$ cat src/rtl/lsu_pkg.sv
// Shared LSU definitions: access size encodings, FSM states, byte-lane masks.
// Pure declarations; no logic or timing of its own.
// Imported by the LSU top, its lane aligner and anything that decodes req_size.
package lsu_pkg;

    typedef enum logic [1:0] {
        SZ_BYTE = 2'b00,
        SZ_HALF = 2'b01,
        SZ_WORD = 2'b10,
        SZ_ILL  = 2'b11
    } size_e;

    typedef enum logic [1:0] {
        IDLE   = 2'd0,
        ACCESS = 2'd1,
        WAIT   = 2'd2,
        RESP   = 2'd3
    } state_e;

    localparam logic [3:0] LANE_BYTE    = 4'b0001;
    localparam logic [3:0] LANE_HALF_LO = 4'b0011;
    localparam logic [3:0] LANE_HALF_HI = 4'b1100;
    localparam logic [3:0] LANE_WORD    = 4'b1111;

    function automatic logic is_misaligned(input size_e size, input logic [1:0] addr_lo);
        case (size)
            SZ_BYTE: return 1'b0;
            SZ_HALF: return addr_lo[0];
            SZ_WORD: return addr_lo != 2'b00;
            default: return 1'b1;
        endcase
    endfunction

endpackage

$ cat src/rtl/load_store_unit_if.sv
// Core-side request/response and data-memory signals of the LSU.
// No logic or latency; slave = LSU view, master = core view, mem = memory view.
// Request/response use valid-ready; the memory port has no backpressure.
interface load_store_unit_if #(
    parameter int ADDR_W = 32
);
    logic              req_valid;
    logic              req_ready;
    logic              req_store;
    logic [1:0]        req_size;
    logic              req_unsigned;
    logic [ADDR_W-1:0] req_addr;
    logic [31:0]       req_wdata;
    logic              resp_valid;
    logic              resp_ready;
    logic [31:0]       resp_rdata;
    logic              resp_err;
    logic [3:0]        mem_we;
    logic [ADDR_W-1:0] mem_daddr;
    logic [31:0]       mem_indata;
    logic [31:0]       mem_outdata;

    modport slave (
        input  req_valid, req_store, req_size, req_unsigned, req_addr, req_wdata,
        input  resp_ready, mem_outdata,
        output req_ready, resp_valid, resp_rdata, resp_err,
        output mem_we, mem_daddr, mem_indata
    );

    modport master (
        output req_valid, req_store, req_size, req_unsigned, req_addr, req_wdata, resp_ready,
        input  req_ready, resp_valid, resp_rdata, resp_err
    );

    modport mem (
        input  mem_we, mem_daddr, mem_indata,
        output mem_outdata
    );

endinterface

$ cat src/rtl/lsu_lane_align.sv
// Store byte-lane mask/replication and load byte/half extraction with extension.
// Purely combinational, zero latency; no handshake.
// Expects naturally aligned addresses; misaligned ones are filtered upstream.
module lsu_lane_align
    import lsu_pkg::*;
(
    input  size_e       size,
    input  logic [1:0]  addr_lo,
    input  logic        is_unsigned,
    input  logic [31:0] wdata,
    input  logic [31:0] rdata,
    output logic [3:0]  we_mask,
    output logic [31:0] wdata_rep,
    output logic [31:0] rdata_ext
);

    logic [7:0]  byte_sel;
    logic [15:0] half_sel;

    assign half_sel = addr_lo[1] ? rdata[31:16] : rdata[15:0];

    always_comb begin
        byte_sel = rdata[7:0];
        case (addr_lo)
            2'd1:    byte_sel = rdata[15:8];
            2'd2:    byte_sel = rdata[23:16];
            2'd3:    byte_sel = rdata[31:24];
            default: byte_sel = rdata[7:0];
        endcase
    end

    always_comb begin
        we_mask   = LANE_WORD;
        wdata_rep = wdata;
        rdata_ext = rdata;
        case (size)
            SZ_BYTE: begin
                we_mask   = LANE_BYTE << addr_lo;
                wdata_rep = {4{wdata[7:0]}};
                rdata_ext = {{24{~is_unsigned & byte_sel[7]}}, byte_sel};
            end
            SZ_HALF: begin
                we_mask   = addr_lo[1] ? LANE_HALF_HI : LANE_HALF_LO;
                wdata_rep = {2{wdata[15:0]}};
                rdata_ext = {{16{~is_unsigned & half_sel[15]}}, half_sel};
            end
            default: ;
        endcase
    end

endmodule

$ cat src/rtl/load_store_unit.sv
// Single-outstanding load/store unit; LSU_MISALIGN_CHECK_EN enables misalign errors.
// Accept->resp_valid: load 3 cycles, store 2, error 1.
// req_ready only in IDLE; response held until resp_ready.
module load_store_unit
    import lsu_pkg::*;
#(
    parameter int ADDR_W = 32
) (
    input logic              clk,
    input logic              reset,
    load_store_unit_if.slave bus
);

    state_e            state_q, state_d;
    logic              store_q, store_d;
    size_e             size_q, size_d;
    logic              uns_q, uns_d;
    logic [ADDR_W-1:0] addr_q, addr_d;
    logic [31:0]       wdata_q, wdata_d;
    logic [31:0]       rdata_q, rdata_d;
    logic              err_q, err_d;

    logic              accept;
    logic              req_err;
    size_e             req_size_raw;
    size_e             req_size_eff;
    logic [ADDR_W-1:0] req_addr_eff;
    logic [3:0]        lane_we;
    logic [31:0]       lane_wdata;
    logic [31:0]       lane_rdata;

    assign req_size_raw = size_e'(bus.req_size);
    assign accept       = bus.req_valid && bus.req_ready;

    // Without the check, misalignment is resolved by rounding the address down.
    always_comb begin
        req_size_eff = req_size_raw;
        req_addr_eff = bus.req_addr;
        req_err      = 1'b0;
`ifdef LSU_MISALIGN_CHECK_EN
        req_err = is_misaligned(req_size_raw, bus.req_addr[1:0]);
`else
        if (req_size_raw == SZ_ILL) req_size_eff = SZ_WORD;
        if (req_size_eff == SZ_HALF) req_addr_eff[0] = 1'b0;
        if (req_size_eff == SZ_WORD) req_addr_eff[1:0] = 2'b00;
`endif
    end

    lsu_lane_align u_lane_align (
        .size        (size_q),
        .addr_lo     (addr_q[1:0]),
        .is_unsigned (uns_q),
        .wdata       (wdata_q),
        .rdata       (bus.mem_outdata),
        .we_mask     (lane_we),
        .wdata_rep   (lane_wdata),
        .rdata_ext   (lane_rdata)
    );

    always_ff @(posedge clk) begin
        if (reset) state_q <= IDLE;
        else       state_q <= state_d;
    end

    always_comb begin
        state_d = state_q;
        case (state_q)
            IDLE:    if (accept) state_d = req_err ? RESP : ACCESS;
            ACCESS:  state_d = store_q ? RESP : WAIT;
            WAIT:    state_d = RESP;
            RESP:    if (bus.resp_ready) state_d = IDLE;
            default: state_d = IDLE;
        endcase
    end

    always_comb begin
        bus.req_ready  = (state_q == IDLE);
        bus.resp_valid = (state_q == RESP);
        bus.mem_we     = (state_q == ACCESS && store_q) ? lane_we : 4'b0000;
    end

    // Request fields only move on accept, which keeps mem_daddr stable through RESP.
    always_comb begin
        store_d = store_q;
        size_d  = size_q;
        uns_d   = uns_q;
        addr_d  = addr_q;
        wdata_d = wdata_q;
        rdata_d = rdata_q;
        err_d   = err_q;
        if (accept) begin
            store_d = bus.req_store;
            size_d  = req_size_eff;
            uns_d   = bus.req_unsigned;
            addr_d  = req_addr_eff;
            wdata_d = bus.req_wdata;
            rdata_d = '0;
            err_d   = req_err;
        end
        if (state_q == WAIT) rdata_d = lane_rdata;
    end

    always_ff @(posedge clk) begin
        if (reset) begin
            store_q <= 1'b0;
            size_q  <= SZ_BYTE;
            uns_q   <= 1'b0;
            addr_q  <= '0;
            wdata_q <= '0;
            rdata_q <= '0;
            err_q   <= 1'b0;
        end else begin
            store_q <= store_d;
            size_q  <= size_d;
            uns_q   <= uns_d;
            addr_q  <= addr_d;
            wdata_q <= wdata_d;
            rdata_q <= rdata_d;
            err_q   <= err_d;
        end
    end

    assign bus.mem_daddr  = {addr_q[ADDR_W-1:2], 2'b00};
    assign bus.mem_indata = lane_wdata;
    assign bus.resp_rdata = rdata_q;
    assign bus.resp_err   = err_q;

endmodule
$ cat src/flat_wrapper.sv
// flat-port wrapper written by rule: the top's interface ports become plain ports
module load_store_unit_flat import lsu_pkg::*;
#(
    parameter int ADDR_W = 32
)
  (clk, reset, bus_req_valid, bus_req_store, bus_req_size, bus_req_unsigned, bus_req_addr, bus_req_wdata, bus_resp_ready, bus_mem_outdata, bus_req_ready, bus_resp_valid, bus_resp_rdata, bus_resp_err, bus_mem_we, bus_mem_daddr, bus_mem_indata);
  load_store_unit_if #(.ADDR_W(ADDR_W)) bus_i ();
  input logic clk;
  input logic reset;
  input wire logic [$bits(bus_i.req_valid)-1:0] bus_req_valid;
  input wire logic [$bits(bus_i.req_store)-1:0] bus_req_store;
  input wire logic [$bits(bus_i.req_size)-1:0] bus_req_size;
  input wire logic [$bits(bus_i.req_unsigned)-1:0] bus_req_unsigned;
  input wire logic [$bits(bus_i.req_addr)-1:0] bus_req_addr;
  input wire logic [$bits(bus_i.req_wdata)-1:0] bus_req_wdata;
  input wire logic [$bits(bus_i.resp_ready)-1:0] bus_resp_ready;
  input wire logic [$bits(bus_i.mem_outdata)-1:0] bus_mem_outdata;
  output wire logic [$bits(bus_i.req_ready)-1:0] bus_req_ready;
  output wire logic [$bits(bus_i.resp_valid)-1:0] bus_resp_valid;
  output wire logic [$bits(bus_i.resp_rdata)-1:0] bus_resp_rdata;
  output wire logic [$bits(bus_i.resp_err)-1:0] bus_resp_err;
  output wire logic [$bits(bus_i.mem_we)-1:0] bus_mem_we;
  output wire logic [$bits(bus_i.mem_daddr)-1:0] bus_mem_daddr;
  output wire logic [$bits(bus_i.mem_indata)-1:0] bus_mem_indata;
  assign bus_i.req_valid = bus_req_valid;
  assign bus_i.req_store = bus_req_store;
  assign bus_i.req_size = bus_req_size;
  assign bus_i.req_unsigned = bus_req_unsigned;
  assign bus_i.req_addr = bus_req_addr;
  assign bus_i.req_wdata = bus_req_wdata;
  assign bus_i.resp_ready = bus_resp_ready;
  assign bus_i.mem_outdata = bus_mem_outdata;
  assign bus_req_ready = bus_i.req_ready;
  assign bus_resp_valid = bus_i.resp_valid;
  assign bus_resp_rdata = bus_i.resp_rdata;
  assign bus_resp_err = bus_i.resp_err;
  assign bus_mem_we = bus_i.mem_we;
  assign bus_mem_daddr = bus_i.mem_daddr;
  assign bus_mem_indata = bus_i.mem_indata;
  load_store_unit #(.ADDR_W(ADDR_W)) u_core (.clk(clk), .reset(reset), .bus(bus_i));
endmodule
$ cat config.mk
export PLATFORM = asap7
export DESIGN_NAME = load_store_unit_flat
export DESIGN_NICKNAME = d
export VERILOG_FILES = /design/src/rtl/lsu_pkg.sv /design/src/rtl/load_store_unit_if.sv /design/src/rtl/lsu_lane_align.sv /design/src/rtl/load_store_unit.sv /design/src/flat_wrapper.sv
export SDC_FILE = /design/constraint.sdc
export NUM_CORES = 1
export LEC_CHECK = 0
export BUFFER_PORTS_ARGS = -buffer_cell BUFx2_ASAP7_75t_R
export CAP_MARGIN = 15
export CORE_MARGIN = 1
export CORE_UTILIZATION = 49
export CORNER = BC
export CTS_BUF_LIST = BUFx4_ASAP7_75t_R BUFx8_ASAP7_75t_R
export DETAILED_ROUTE_END_ITERATION = 7
export PLACE_DENSITY = 0.8
export SETUP_SLACK_MARGIN = 50.0
export SYNTH_ARGS = -nofsm -noshare
export SYNTH_HDL_FRONTEND = slang
export SYNTH_SLANG_ARGS = --single-unit
$ cat constraint.sdc
# times in ps, capacitances in fF
create_clock -name clk -period 160 [get_ports clk]
set_clock_uncertainty 5 [all_clocks]
set_input_delay 16 -clock clk [delete_from_list [all_inputs] [get_ports clk]]
set_output_delay 16 -clock clk [all_outputs]
set_load 3 [all_outputs]
; ---- After elaboration in Yosys (flattened, before gate mapping)
; Index checks and enable logic that the tools add are counted.
[totals]
ff_bits = 102
in_bits = 104
out_inout_bits = 103
wordCells = 45
[op_classes]
n_eq_ne = 12
n_shift = 1
muxes = 16
bitwise = 3
n_reduce_logical = 6
[ops]
columns = op, n
row1 = 32-bit one-hot mux with 2 select lines, 2
row2 = 32-bit two-way mux, 2
row3 = 8-bit one-hot mux with 3 select lines, 1
row4 = 16-bit two-way mux, 1
row5 = "2-bit == test, second input constant", 6
row6 = "2-bit by 1-bit == test with 1-bit output, second input constant", 4
row7 = 2-bit two-way mux, 4
row8 = 4-bit two-way mux, 2
row9 = 2-bit one-hot mux with 4 select lines, 1
row10 = 4-bit one-hot mux with 2 select lines, 1
row11 = 2-bit zero test, 2
row12 = "2-bit inequality test, second input constant", 2
row13 = "1-bit by 2-bit << shifter with 4-bit output, first input constant", 1
row14 = 1-bit bitwise AND, 2
row15 = 1-bit logical AND, 2
row16 = 1-bit two-way mux, 2
row17 = 2-bit AND reduction, 1
row18 = 2-bit nonzero test, 1
row19 = 1-bit NOT, 1

; ---- Logic depth before layout (Yosys ltp)
; Gate-level depths: netlist of run 1.
[depth]
ltp_word = 5
mapped_depth = 8
depth_no_buf = 5

; ---- Hierarchy
; A second synthesis of run 1 with hierarchy kept.
[hier_totals]
hier_cells = 640
area_unflattened_um2 = 78.018
[by_module_without_submodules]
columns = module, n_inst, cells_per_inst, area_per_inst_um2, seq_area_each_um2
row1 = load_store_unit, 1, 458, 59.443, 29.743
row2 = lsu_lane_align, 1, 182, 18.575, 0.000

; ---- Worst setup path before layout of run 1
; No wires, ideal clock.
[synth_timing]
kind = reg-to-reg
start = reg u_core.addr_q[1]
end = reg u_core.rdata_q[7], in the netlist u_core.bus.resp_rdata[7]
setup_ps = 15.4
arrival_ps = 155.8
required_time_ps = 139.6
slack_ps = -16.2
stages_incl_launch_ff = 7
path_buffers = 2
period_less_slack_ps = 176.2
cell_sequence = DFFHQNx1 -> BUFx6f -> BUFx6f -> OA211x2 -> AOI211x1 -> AO221x1 -> AO32x1
[synth_between]
elab_chain_len = 4
elab_cells_between_ends = 7
cone_classes = 3 x eq/ne / 4 x mux
[synth_rtl]
columns = element, line_no
row1 = "start, declared", load_store_unit.sv:18  ; logic [ADDR_W-1:0] addr_q, addr_d;
row2 = "start signal, assigned", load_store_unit.sv:116  ; addr_q <= addr_d;
row3 = 2-bit == test or 2-bit by 1-bit == test with 1-bit output (tied branches), lsu_lane_align.sv:24  ; case (addr_lo)
row4 = 8-bit one-hot mux with 3 select lines, lsu_lane_align.sv:24
row5 = 32-bit one-hot mux with 2 select lines (*), lsu_lane_align.sv:36  ; case (size)
row6 = 32-bit two-way mux (*), load_store_unit.sv:100  ; if (state_q == WAIT) rdata_d = lane_rdata;
row7 = "end signal, assigned", load_store_unit.sv:118  ; rdata_q <= rdata_d;
row8 = "end, declared", load_store_unit.sv:20  ; logic [31:0] rdata_q, rdata_d;
; Every way passes the cells marked *; elsewhere a longest branch is shown, timed or not.
; A chain may end at the register's enable or synchronous reset.

; ---- Worst setup path in the final report of run 1
[layout_timing]
start = reg u_core.size_q[1]
end = out bus_mem_indata[27]
[layout_between]
elab_chain_len = 2
elab_cells_between_ends = 3
cone_classes = 1 x eq/ne / 1 x mux / 1 x reduce/logical
[layout_rtl]
columns = element, line_no
row1 = "start, declared", load_store_unit.sv:16  ; size_e size_q, size_d;
row2 = "start signal, assigned", load_store_unit.sv:114  ; size_q <= size_d;
row3 = 2-bit by 1-bit == test with 1-bit output or 2-bit zero test (tied branches), lsu_lane_align.sv:36
row4 = 32-bit one-hot mux with 2 select lines (*), lsu_lane_align.sv:36
row5 = "end, declared", flat_wrapper.sv:24  ; output wire logic [$bits(bus_i.mem_indata)-1:0] bus_mem_indata;
; Marks and branches as above.

==> results of run 1 <==
[final cells by class]
cell class	count	area, um2	area share [%]
Timing Repair inverter	1	0.0875	0.0658
Inverter	121	5.66	4.25
Sequential cell	102	29.8	22.4
Multi-Input combinational cell	398	43.4	32.6
Clock buffer	12	1.22	0.921
Timing Repair Buffer	550	49.5	37.2
Tie cell	3	0.131	0.0987
Tap cell	96	2.80	2.11
Clock inverter	4	0.394	0.296
[per-layer routing]
metal / share of wire (%) / wire length [um]
M2: 29 / 859
M3: 53 / 1530
M4: 13 / 384
M5: 4.7 / 137
M6: 0 / 0
M7: 0.14 / 4
[synthesized netlist by cell type]
| cell type | n | area (um2) |
|---|---|---|
| AND2x2 | 2 | 0.175 |
| AND2x4 | 2 | 0.292 |
| AND3x1 | 4 | 0.350 |
| AO21x1 | 21 | 1.84 |
| AO221x1 | 1 | 0.146 |
| AO32x1 | 1 | 0.117 |
| AOI211x1 | 10 | 1.75 |
| AOI21x1 | 15 | 1.75 |
| AOI221x1 | 16 | 3.27 |
| BUFx12f | 1 | 0.262 |
| BUFx2 | 81 | 5.90 |
| BUFx3 | 7 | 0.612 |
| BUFx6f | 5 | 0.729 |
| DFFHQNx1 | 102 | 29.7 |
| INVx1 | 120 | 5.25 |
| INVx5 | 1 | 0.102 |
| NAND2x1 | 50 | 4.37 |
| NAND2x2 | 1 | 0.146 |
| NOR2x1 | 13 | 1.14 |
| OA211x2 | 90 | 10.5 |
| OA21x2 | 48 | 4.90 |
| OR2x2 | 94 | 8.22 |
| OR3x1 | 17 | 1.49 |
| OR4x1 | 8 | 0.816 |
| TIELOx1 | 1 | 0.0437 |
[registers in the layout (all words and copies together), names as in the netlist]
signal,cells
u_core.wdata_q,32
u_core.store_q,1
u_core.bus.resp_rdata,32
u_core.uns_q,1
u_core.addr_q,32
u_core.state_q,2
u_core.size_q,2
[what timing repair did]
| item | CTS | global route |
|---|---|---|
| setup buffers | 36 | 32 |
| cloned | 21 | 4 |
| hold endpoints to repair | 102 | 25 |
| pin swaps | 20 | 36 |
| setup endpoints to repair | 202 | 202 |
| resized for setup | 200 | 36 |
| hold buffers | 171 | 25 |
[final timing paths]
kind / start / end / cells past startpoint / slack [ps]
setup / recovery: u_core.size_q[1]$_SDFFE_PP0P_ / bus_mem_indata[27] / 5 / -62
hold / removal: bus_req_addr[31] / u_core.addr_q[31]$_SDFFE_PP0P_ / 4 / 0.6
setup reg to reg: u_core.size_q[0]$_SDFFE_PP0P_ / u_core.bus.resp_rdata[22]$_SDFFE_PP0P_ / 8 / -43
hold reg to reg: u_core.bus.resp_rdata[7]$_SDFFE_PP0P_ / u_core.bus.resp_rdata[7]$_SDFFE_PP0P_ / 2 / 42
[cells by family after synthesis]
logic type             share of synthesized area, %
DFF                                            35.4
buffers and inverters                          15.3
and+or+nand+nor                                20.3
other                                        0.0521
AOI/OAI and AO/OA                              28.9
[cells in the final DEF, fill, tap and decap left out, types with 13 or more instances in the layout]
master	count
AO21x1	20
AOI21x1	15
AOI221x1	16
BUFx2	309
BUFx3	155
BUFx4	13
BUFx6f	77
DFFHQNx1	97
INVx1	111
NAND2x1	36
NAND2x2	18
OA211x2	90
OA21x2	48
OR2x2	94
OR3x1	16
[report_power, final]
part,internal [mW],switching (mW)
clock network,0.199,0.367
registers,1.08,0.0450
logic,0.799,0.612
total,2.08,1.02
[worst min-delay path: stages]
cell	delay (ps)
BUFx2	10
BUFx2	12
BUFx2	12
OA211x2	21
[stage by stage]
step | setup WS [ps] | cells | power, mW | cell area (um2) | hold WS (ps)
5_1_grt | -67.3 | 1287 | 3.15 | 133 | -0.519
6_report | -62.2 | 1287 | 3.10 | 133 | 0.641
2_1_floorplan | -14.4 | 713 | 1.95 | 86.7 | 12.1
4_1_cts | -55.1 | 1226 | 2.94 | 126 | 0.381
3_5_place_dp | -17.9 | 982 | 2.13 | 102 | 25.9
3_3_place_gp | -16.2 | 982 | 2.13 | 102 | 26.3
==> results.cfg, run 1 <==
[worst_setup_path]
critPathRequiredTime_ps = 139
cp_max_fo = 5
worstSetupStartpointType = register
arrival_ps = 201
crit_path_frequent_cell = BUFx6f
crit_path_end_kind = output pin
path_delay_family = flip-flops
path_buf_inv = 3
critPathSlowestCell = DFFHQNx2
crit_type = reg -> out
slowest_delay_ps = 52
path_cells = BUFx6f > BUFx6f > OA211x2 > AO21x1 > BUFx3

[cts]
cts_root_buffer = BUFx4
clock-sinks = 102
cts_buffers = 9
clk_latency_ps = 53
h-tree-depth = 3
clockBufferDepth = 2
clk_pin_slew_ps = 26
tritoncts = built

[floorplanning]
coreArea_um2 = 169
placementRows = 48
fp.dieH_um = 15.1
start_util_pct = 49.7
num_io_pins = 207
die_area_um2 = 228
die_w_um = 15.1

[status]
outcome = finished with violations
violations = negative setup slack

[synth]
syn_area_per_cell_um2 = 0.118
ys_warn_count = 1
synth_cells = 711
synthesis.area_um2 = 83.9
synth-seq-cells = 102
synth-seq-area-share_pct = 35.4
synth.distinct_cells = 25

[global_route]
grt_pass1_vias = 8010
m3_usage_pct = 30.9
busiest_layer = M3
grt_max_degree = 34
track_usage_pct = 14.2
grt_pass1_wl_mm = 4.08
use_m2_pct = 27.6
gr-usage-m4_pct = 5.15
grt_overflow_total = 0

[min_path]
hold_class = in -> reg

[final_layout]
antenna_cells = 0
final_nets = 1290
drive_gt1_share_pct = 70.9
area_growth_pct = 58.5
final_util_pct = 78.8
fill_cells = 673

[detailed_routing]
vias = 8664
wl_mm = 2.92
drc = 0
drt-initial-drc-count = 126
vias_per_cell = 6.73
wl_per_cell_um = 2.27
ant_nets = 0
dr.pass1.iters = 4

[place]
gp_congestion = 0.587
numPortBuffers = 203
hpwl_mm = 1.55

[pwr]
p_leak_nw = 98.7
p_per_area_mw_per_mm2 = 23300
irDropWorstVdd_uv = 8160

[sta]
final_max_slew_viol_count = 0
tightestPinTransition_ps = 105
fmax_ghz = 4.50
rsz0062_at_grt = true
setup_viol = 134
min_period_ps = 222
relSlewSlack_pct = 67.1
tns_ps = -4436
hold_violations = 0
timing.final.crit_share_pct = 139
setup_ws_ps = -62.2

[job]
maxCapViolations = 0
Note: power is estimated with default switching activity, not from simulation.
==> run 2, diff against run 1 <==
Settings changed: ABC_AREA from default to 1, CAP_MARGIN 15 to default, CORE_UTILIZATION 49 to 48, PLACE_DENSITY 0.8 to 0.79.
==> run 2 against run 1 <==
Effect of this change: the run still ends with negative setup slack unresolved; combinational power is 13% higher; worst setup slack improved by 3.4 ps; via count down 8.9%; critical path depth unchanged; sequential power increased by 5%; largest cell class unchanged; highest routed layer is now M5.
==> results.cfg, run 2 <==
[status]
outcome = finished with violations
violations = negative setup slack

[pwr]
irDropWorstVdd_uv = 8060
pwr-share-seq_pct = 35.1
switchingPower_mw = 1.14
combPwrFrac_pct = 47.7
p_leak_nw = 87.2
p_int_mw = 2.20
p_per_area_mw_per_mm2 = 26100
power.share.clock_pct = 17.2
swShare_pct = 34.2

[sta]
timing.final.crit_share_pct = 137
setup_ws_ps = -58.8
rsz0062_at_grt = true
min_period_ps = 219
fmax_ghz = 4.57
relSlewSlack_pct = 56.3
tightestPinTransition_ps = 140
setup_viol = 131
hold_slack_ps = 2.31
final_max_slew_viol_count = 0
hold_violations = 0

[synth]
yosys-top-cells-count = OA21x2 (124), INVx1 (120), DFFHQNx1 (102)
synth_adder_area_share_pct = 0
synth.distinct_cells = 28
synth-seq-area-share_pct = 36.8
ys_warn_count = 1
synthSimpleGateAreaFrac_pct = 14.0
synth_top_area_share_pct = 36.8
synth_cells = 688
synth-seq-cells = 102
yosys-top-cells-area = DFFHQNx1 (37%), OA21x2 (16%), NAND2x1 (8.0%)
yosysMostFrequentCell = OA21x2
synth_comb_area_leader = compound AO/OA/AOI/OAI gates
synth_ff_type = DFFHQNx1
synthArstFlopShare_pct = 0
yosysTopAreaCell = DFFHQNx1
yosys.area_share.xor_xnor_pct = 0
synthesis.area_um2 = 80.9
synth_compound_area_share_pct = 34.3
syn_area_per_cell_um2 = 0.118

[final_layout]
final_nets = 1252
final_cell_mix = BUFx2 (284), BUFx3 (175), OA21x2 (124), INVx1 (107), DFFHQNx1 (99)
area_growth_pct = 58.7
antenna_cells = 0
fin_cells = 1247
drive_gt1_share_pct = 65.2
design_area_um2 = 128
final_common_cell = BUFx2

[worst_setup_path]
r2r_slack_ps = -44
r2r_end = u_core.bus.resp_rdata[14]$_SDFFE_PP0P_
crit_path_end_kind = output pin
critPathRequiredTime_ps = 139
critPathSlowestCell = DFFHQNx2
slowest_delay_ps = 56
startpoint = u_core.size_q[1]$_SDFFE_PP0P_
r2r_cells = 10
endpoint = bus_mem_indata[27]
path_cells = NAND2x2 > BUFx12f > NOR2x2 > AO221x1 > BUFx3
cp_max_fo = 8
worstSetupStartpointType = register
crit_type = reg -> out
r2r_start = u_core.size_q[1]$_SDFFE_PP0P_
arrival_ps = 198

[global_route]
grt_pass1_wl_mm = 3.78
grt_max_degree = 38
track_usage_pct = 13.3
grt_overflow_total = 0
grt_pass1_vias = 7547

[floorplanning]
die_w_um = 15.0
die_area_um2 = 225
start_util_pct = 49.4
num_io_pins = 207
placementRows = 47
coreArea_um2 = 164
fp.dieH_um = 15.0

[job]
maxCapViolations = 0

[detailed_routing]
vias = 7893
vias_per_cell = 6.33
ant_nets = 0
drc = 0
dr.pass1.iters = 4
wl_per_cell_um = 2.06
drt-initial-drc-count = 139
wl_mm = 2.57

[cts]
cts_buffers = 9
clk_latency_ps = 49
tritoncts = built
cts_root_buffer = BUFx4
clockBufferDepth = 2
clk_pin_slew_ps = 23
clock-sinks = 102
h-tree-depth = 3

[place]
dp_cells = 956
dpl_cell_area_um2 = 99.2
hpwl_mm = 1.47
gp_congestion = 0.600
numPortBuffers = 203

[min_path]
hold_class = in -> reg
-- run 2: changes by cell type after synthesis, sizes merged, moves of 8 or more --
| cell | change |
|---|---|
| AOI221 | -10 |
| OR4 | -8 |
| OA211 | -76 |
| AOI211 | -9 |
| OA21 | +76 |
| AOI21 | +19 |
| OR3 | -17 |
| NAND2 | +25 |
| OR2 | -94 |
| OAI21 | +34 |
| BUF | -9 |
| NOR2 | +26 |
-- run 2: metal layers --
| metal | track usage [%] | vias to the layer above | wire length, um |
|---|---|---|---|
| M7 | 0 | - | 0 |
| M6 | 0 | 0 | 0 |
| M5 | 5.69 | 0 | 139 |
| M4 | 4.26 | 136 | 290 |
| M3 | 28.4 | 646 | 1320 |
| M2 | 26.0 | 4029 | 820 |
| M1 | - | 3082 | - |
-- run 2: what timing repair did --
item                                    in CTS  in global routing
endpoints found under the setup margin     201                202
resized for setup                          175                 23
setup buffers                               60                 29
endpoints found under the hold margin      101                  1
pin swaps                                   25                 49
hold buffers                               168                  1
gates cloned                                16                  1
-- run 2: critical path, delay by kind of cell, from the launching register on --
family | cells | cell delay (ps)
AOI/OAI and AO/OA | 1 | 25
buffers and inverters | 2 | 36
DFF | 1 | 56
and+or+nand+nor | 2 | 28
-- run 2: how the worst min path moves through the flow --
stage | cells past startpoint | end | slack, ps | start
finish | 6 | u_core.bus.resp_rdata[29]$_SDFFE_PP0P_ | 2 | bus_mem_outdata[29]
global route | 4 | u_core.wdata_q[18]$_SDFFE_PP0P_ | 0.5 | bus_req_wdata[18]
floorplan | 1 | u_core.state_q[1]$_SDFFE_PP0P_ | 14 | bus_resp_ready
global placement | 2 | u_core.state_q[1]$_SDFFE_PP0P_ | 27 | bus_resp_ready
CTS | 5 | u_core.bus.resp_rdata[0]$_SDFFE_PP0P_ | 0.03 | bus_mem_outdata[0]
detailed placement | 2 | u_core.state_q[1]$_SDFFE_PP0P_ | 27 | bus_resp_ready
-- run 2: kinds of logic (layout without fill, tap and decap cells) --
group,count (synthesis),after routing
flops,102,102
simple gates,125,126
other cells,1,3
buf+inv,209,671
compound gates,251,251
-- run 2: area by class of cell --
cell class	count	area (um2)
Sequential cell	102	29.8
Clock buffer	13	1.55
Tap cell	94	2.74
Clock inverter	3	0.204
Timing Repair Buffer	530	47.4
Timing Repair inverter	1	0.117
Tie cell	3	0.131
Fill cell	664	35.3
Inverter	124	5.76
Multi-Input combinational cell	377	40.8
-- run 2: power groups by stage --
stage | clock network (mW) | logic, mW | registers [mW]
floorplan | 0 | 0.911 | 1.20
global placement | 0 | 1.14 | 1.21
detailed placement | 0 | 1.14 | 1.21
CTS | 0.571 | 1.50 | 1.17
global route | 0.597 | 1.64 | 1.18
finish | 0.577 | 1.60 | 1.18
-- run 2: metrics by stage --
step | TNS, ps | setup slack (ps) | total power, mW | util, %
after floorplan | -753 | -25.3 | 2.11 | -
after global placement | -927 | -16.6 | 2.35 | 60.6
after detailed placement | -1074 | -18.4 | 2.35 | 60.6
after CTS | -3085 | -58.5 | 3.24 | 76.1
after global routing | -4394 | -65.4 | 3.42 | 78.4
final | -3759 | -58.8 | 3.35 | 78.4
==> run 3, diff against run 2 <==
Settings changed: RECOVER_POWER from default to 100.
==> run 3 against run 2 <==
Effect of this change: the flow still finishes with violations (negative setup slack); cell count is the same; hold slack gained 0.21 ps; die area is the same; non-clock buffer count is the same; via count grew 1.0%; total power shrank 0.69%; routed wire length grew 0.31%; critical path depth is the same; flip-flop and latch count is the same; sequential power is essentially flat; global-route usage is the same; critical path type unchanged.
==> results.cfg, run 3 (same netlist as run 2, synthesis figures left out) <==
[global_route]
track_usage_pct = 13.3
grt_overflow_total = 0
grt_max_degree = 38
grt_pass1_vias = 7547
grt_pass1_wl_mm = 3.78

[final_layout]
area_growth_pct = 57.6
multi_input_area_um2 = 40.8
final_common_cell = BUFx2
final_cell_mix = BUFx2 (344), OA21x2 (124), BUFx3 (115), INVx1 (110), DFFHQNx1 (99)
fill_cells = 704
final_nets = 1252
antenna_cells = 0
fin_cells = 1247
drive_gt1_share_pct = 65.0
design_area_um2 = 128
regArea_um2 = 29.8

[cts]
cts_root_buffer = BUFx4
cts_buffers = 9
clockBufferDepth = 2
clock-sinks = 102
h-tree-depth = 3
tritoncts = built
clk_latency_ps = 50
clk_pin_slew_ps = 22

[sta]
hold_slack_ps = 2.52
final_max_slew_viol_count = 0
relSlewSlack_pct = 57.0
min_period_ps = 219
rsz0062_at_grt = true
setup_viol = 131
tightestPinTransition_ps = 138
setup_ws_ps = -58.5
timing.final.crit_share_pct = 137
fmax_ghz = 4.58
hold_violations = 0

[worst_setup_path]
cp_max_fo = 8
critPathRequiredTime_ps = 139
path_buf_inv = 2
crit_type = reg -> out
worstSetupStartpointType = register
slowest_delay_ps = 56
arrival_ps = 198
crit_path_end_kind = output pin
path_delay_family = flip-flops
critPathSlowestCell = DFFHQNx2
path_cells = NAND2x2 > BUFx12f > NOR2x2 > AO221x1 > BUFx3

[detailed_routing]
drt-initial-drc-count = 165
vias = 7974
drc = 0
vias_per_cell = 6.39
wl_mm = 2.58
ant_nets = 0
wl_per_cell_um = 2.07
dr.pass1.iters = 4

[floorplanning]
start_util_pct = 49.4
die_w_um = 15.0
coreArea_um2 = 164
die_area_um2 = 225
placementRows = 47
fp.dieH_um = 15.0
num_io_pins = 207

[place]
numPortBuffers = 203
gp_congestion = 0.600
hpwl_mm = 1.47
dp_cells = 956
dpl_cell_area_um2 = 99.2
pre_cts_ws_ps = -18.4

[pwr]
p_leak_nw = 85.4
finalPower_mw = 3.32
irDropWorstVdd_uv = 8050
p_per_area_mw_per_mm2 = 26100

[job]
maxCapViolations = 0

[min_path]
hold_class = in -> reg

[status]
outcome = finished with violations
violations = negative setup slack
[run 3: timing repair]
| action | in CTS | in global routing |
|---|---|---|
| endpoints found under the setup margin | 201 | 202 |
| hold buffers | 168 | 1 |
| pin swaps | 25 | 49 |
| setup buffers | 60 | 29 |
| gates cloned | 16 | 1 |
| endpoints found under the hold margin | 101 | 1 |
| gates resized for setup | 175 | 23 |
[run 3: path summary, 6_finish.rpt]
path / from / end / slack [ps] / cells past startpoint
worst max-delay path: u_core.size_q[1]$_SDFFE_PP0P_ / bus_mem_indata[27] / -59 / 5
worst min-delay path: bus_mem_outdata[29] / u_core.bus.resp_rdata[29]$_SDFFE_PP0P_ / 3 / 6
worst max register to register: u_core.size_q[1]$_SDFFE_PP0P_ / u_core.bus.resp_rdata[8]$_SDFFE_PP0P_ / -44 / 10
worst min register to register: u_core.addr_q[2]$_SDFFE_PP0P_ / u_core.addr_q[2]$_SDFFE_PP0P_ / 42 / 2
[run 3: worst min-delay path: cells and delay by family]
kind            cells  cell delay [ps]
compound gates      2               17
buf+inv             3               29
simple gates        1                8
[run 3: where the power goes]
part / internal [mW] / leakage (nW) / switching (mW) / total, mW
clock: 0.242 / 1.35 / 0.334 / 0.577
combinational: 0.825 / 67.4 / 0.748 / 1.57
sequential: 1.12 / 16.7 / 0.0587 / 1.17
total: 2.18 / 85.4 / 1.14 / 3.32
[run 3: layout make-up]
type                            count  share of cell area (%)
Clock buffer                       13                    1.21
Clock inverter                      3                   0.160
Inverter                          124                    4.48
Multi-Input combinational cell    377                    32.0
Sequential cell                   102                    23.4
Tap cell                           94                    2.15
Tie cell                            3                   0.103
Timing Repair Buffer              530                    36.5
Timing Repair inverter              1                  0.0915
[run 3: routing by layer]
layer,vias up,GRT usage [%],routed length [um]
M2,4115,26.0,825
M3,637,28.4,1330
M5,0,5.69,139
M7,-,0,0
M1,3082,-,-
M6,0,0,0
M4,140,4.26,290
[run 3: per-stage QoR]
step / utilization [%] / setup TNS [ps]
after detailed placement: 60.6 / -1074
after global routing: 77.9 / -4534
after floorplan: - / -753
after global placement: 60.6 / -927
final: 77.9 / -3871
after CTS: 76.1 / -3085
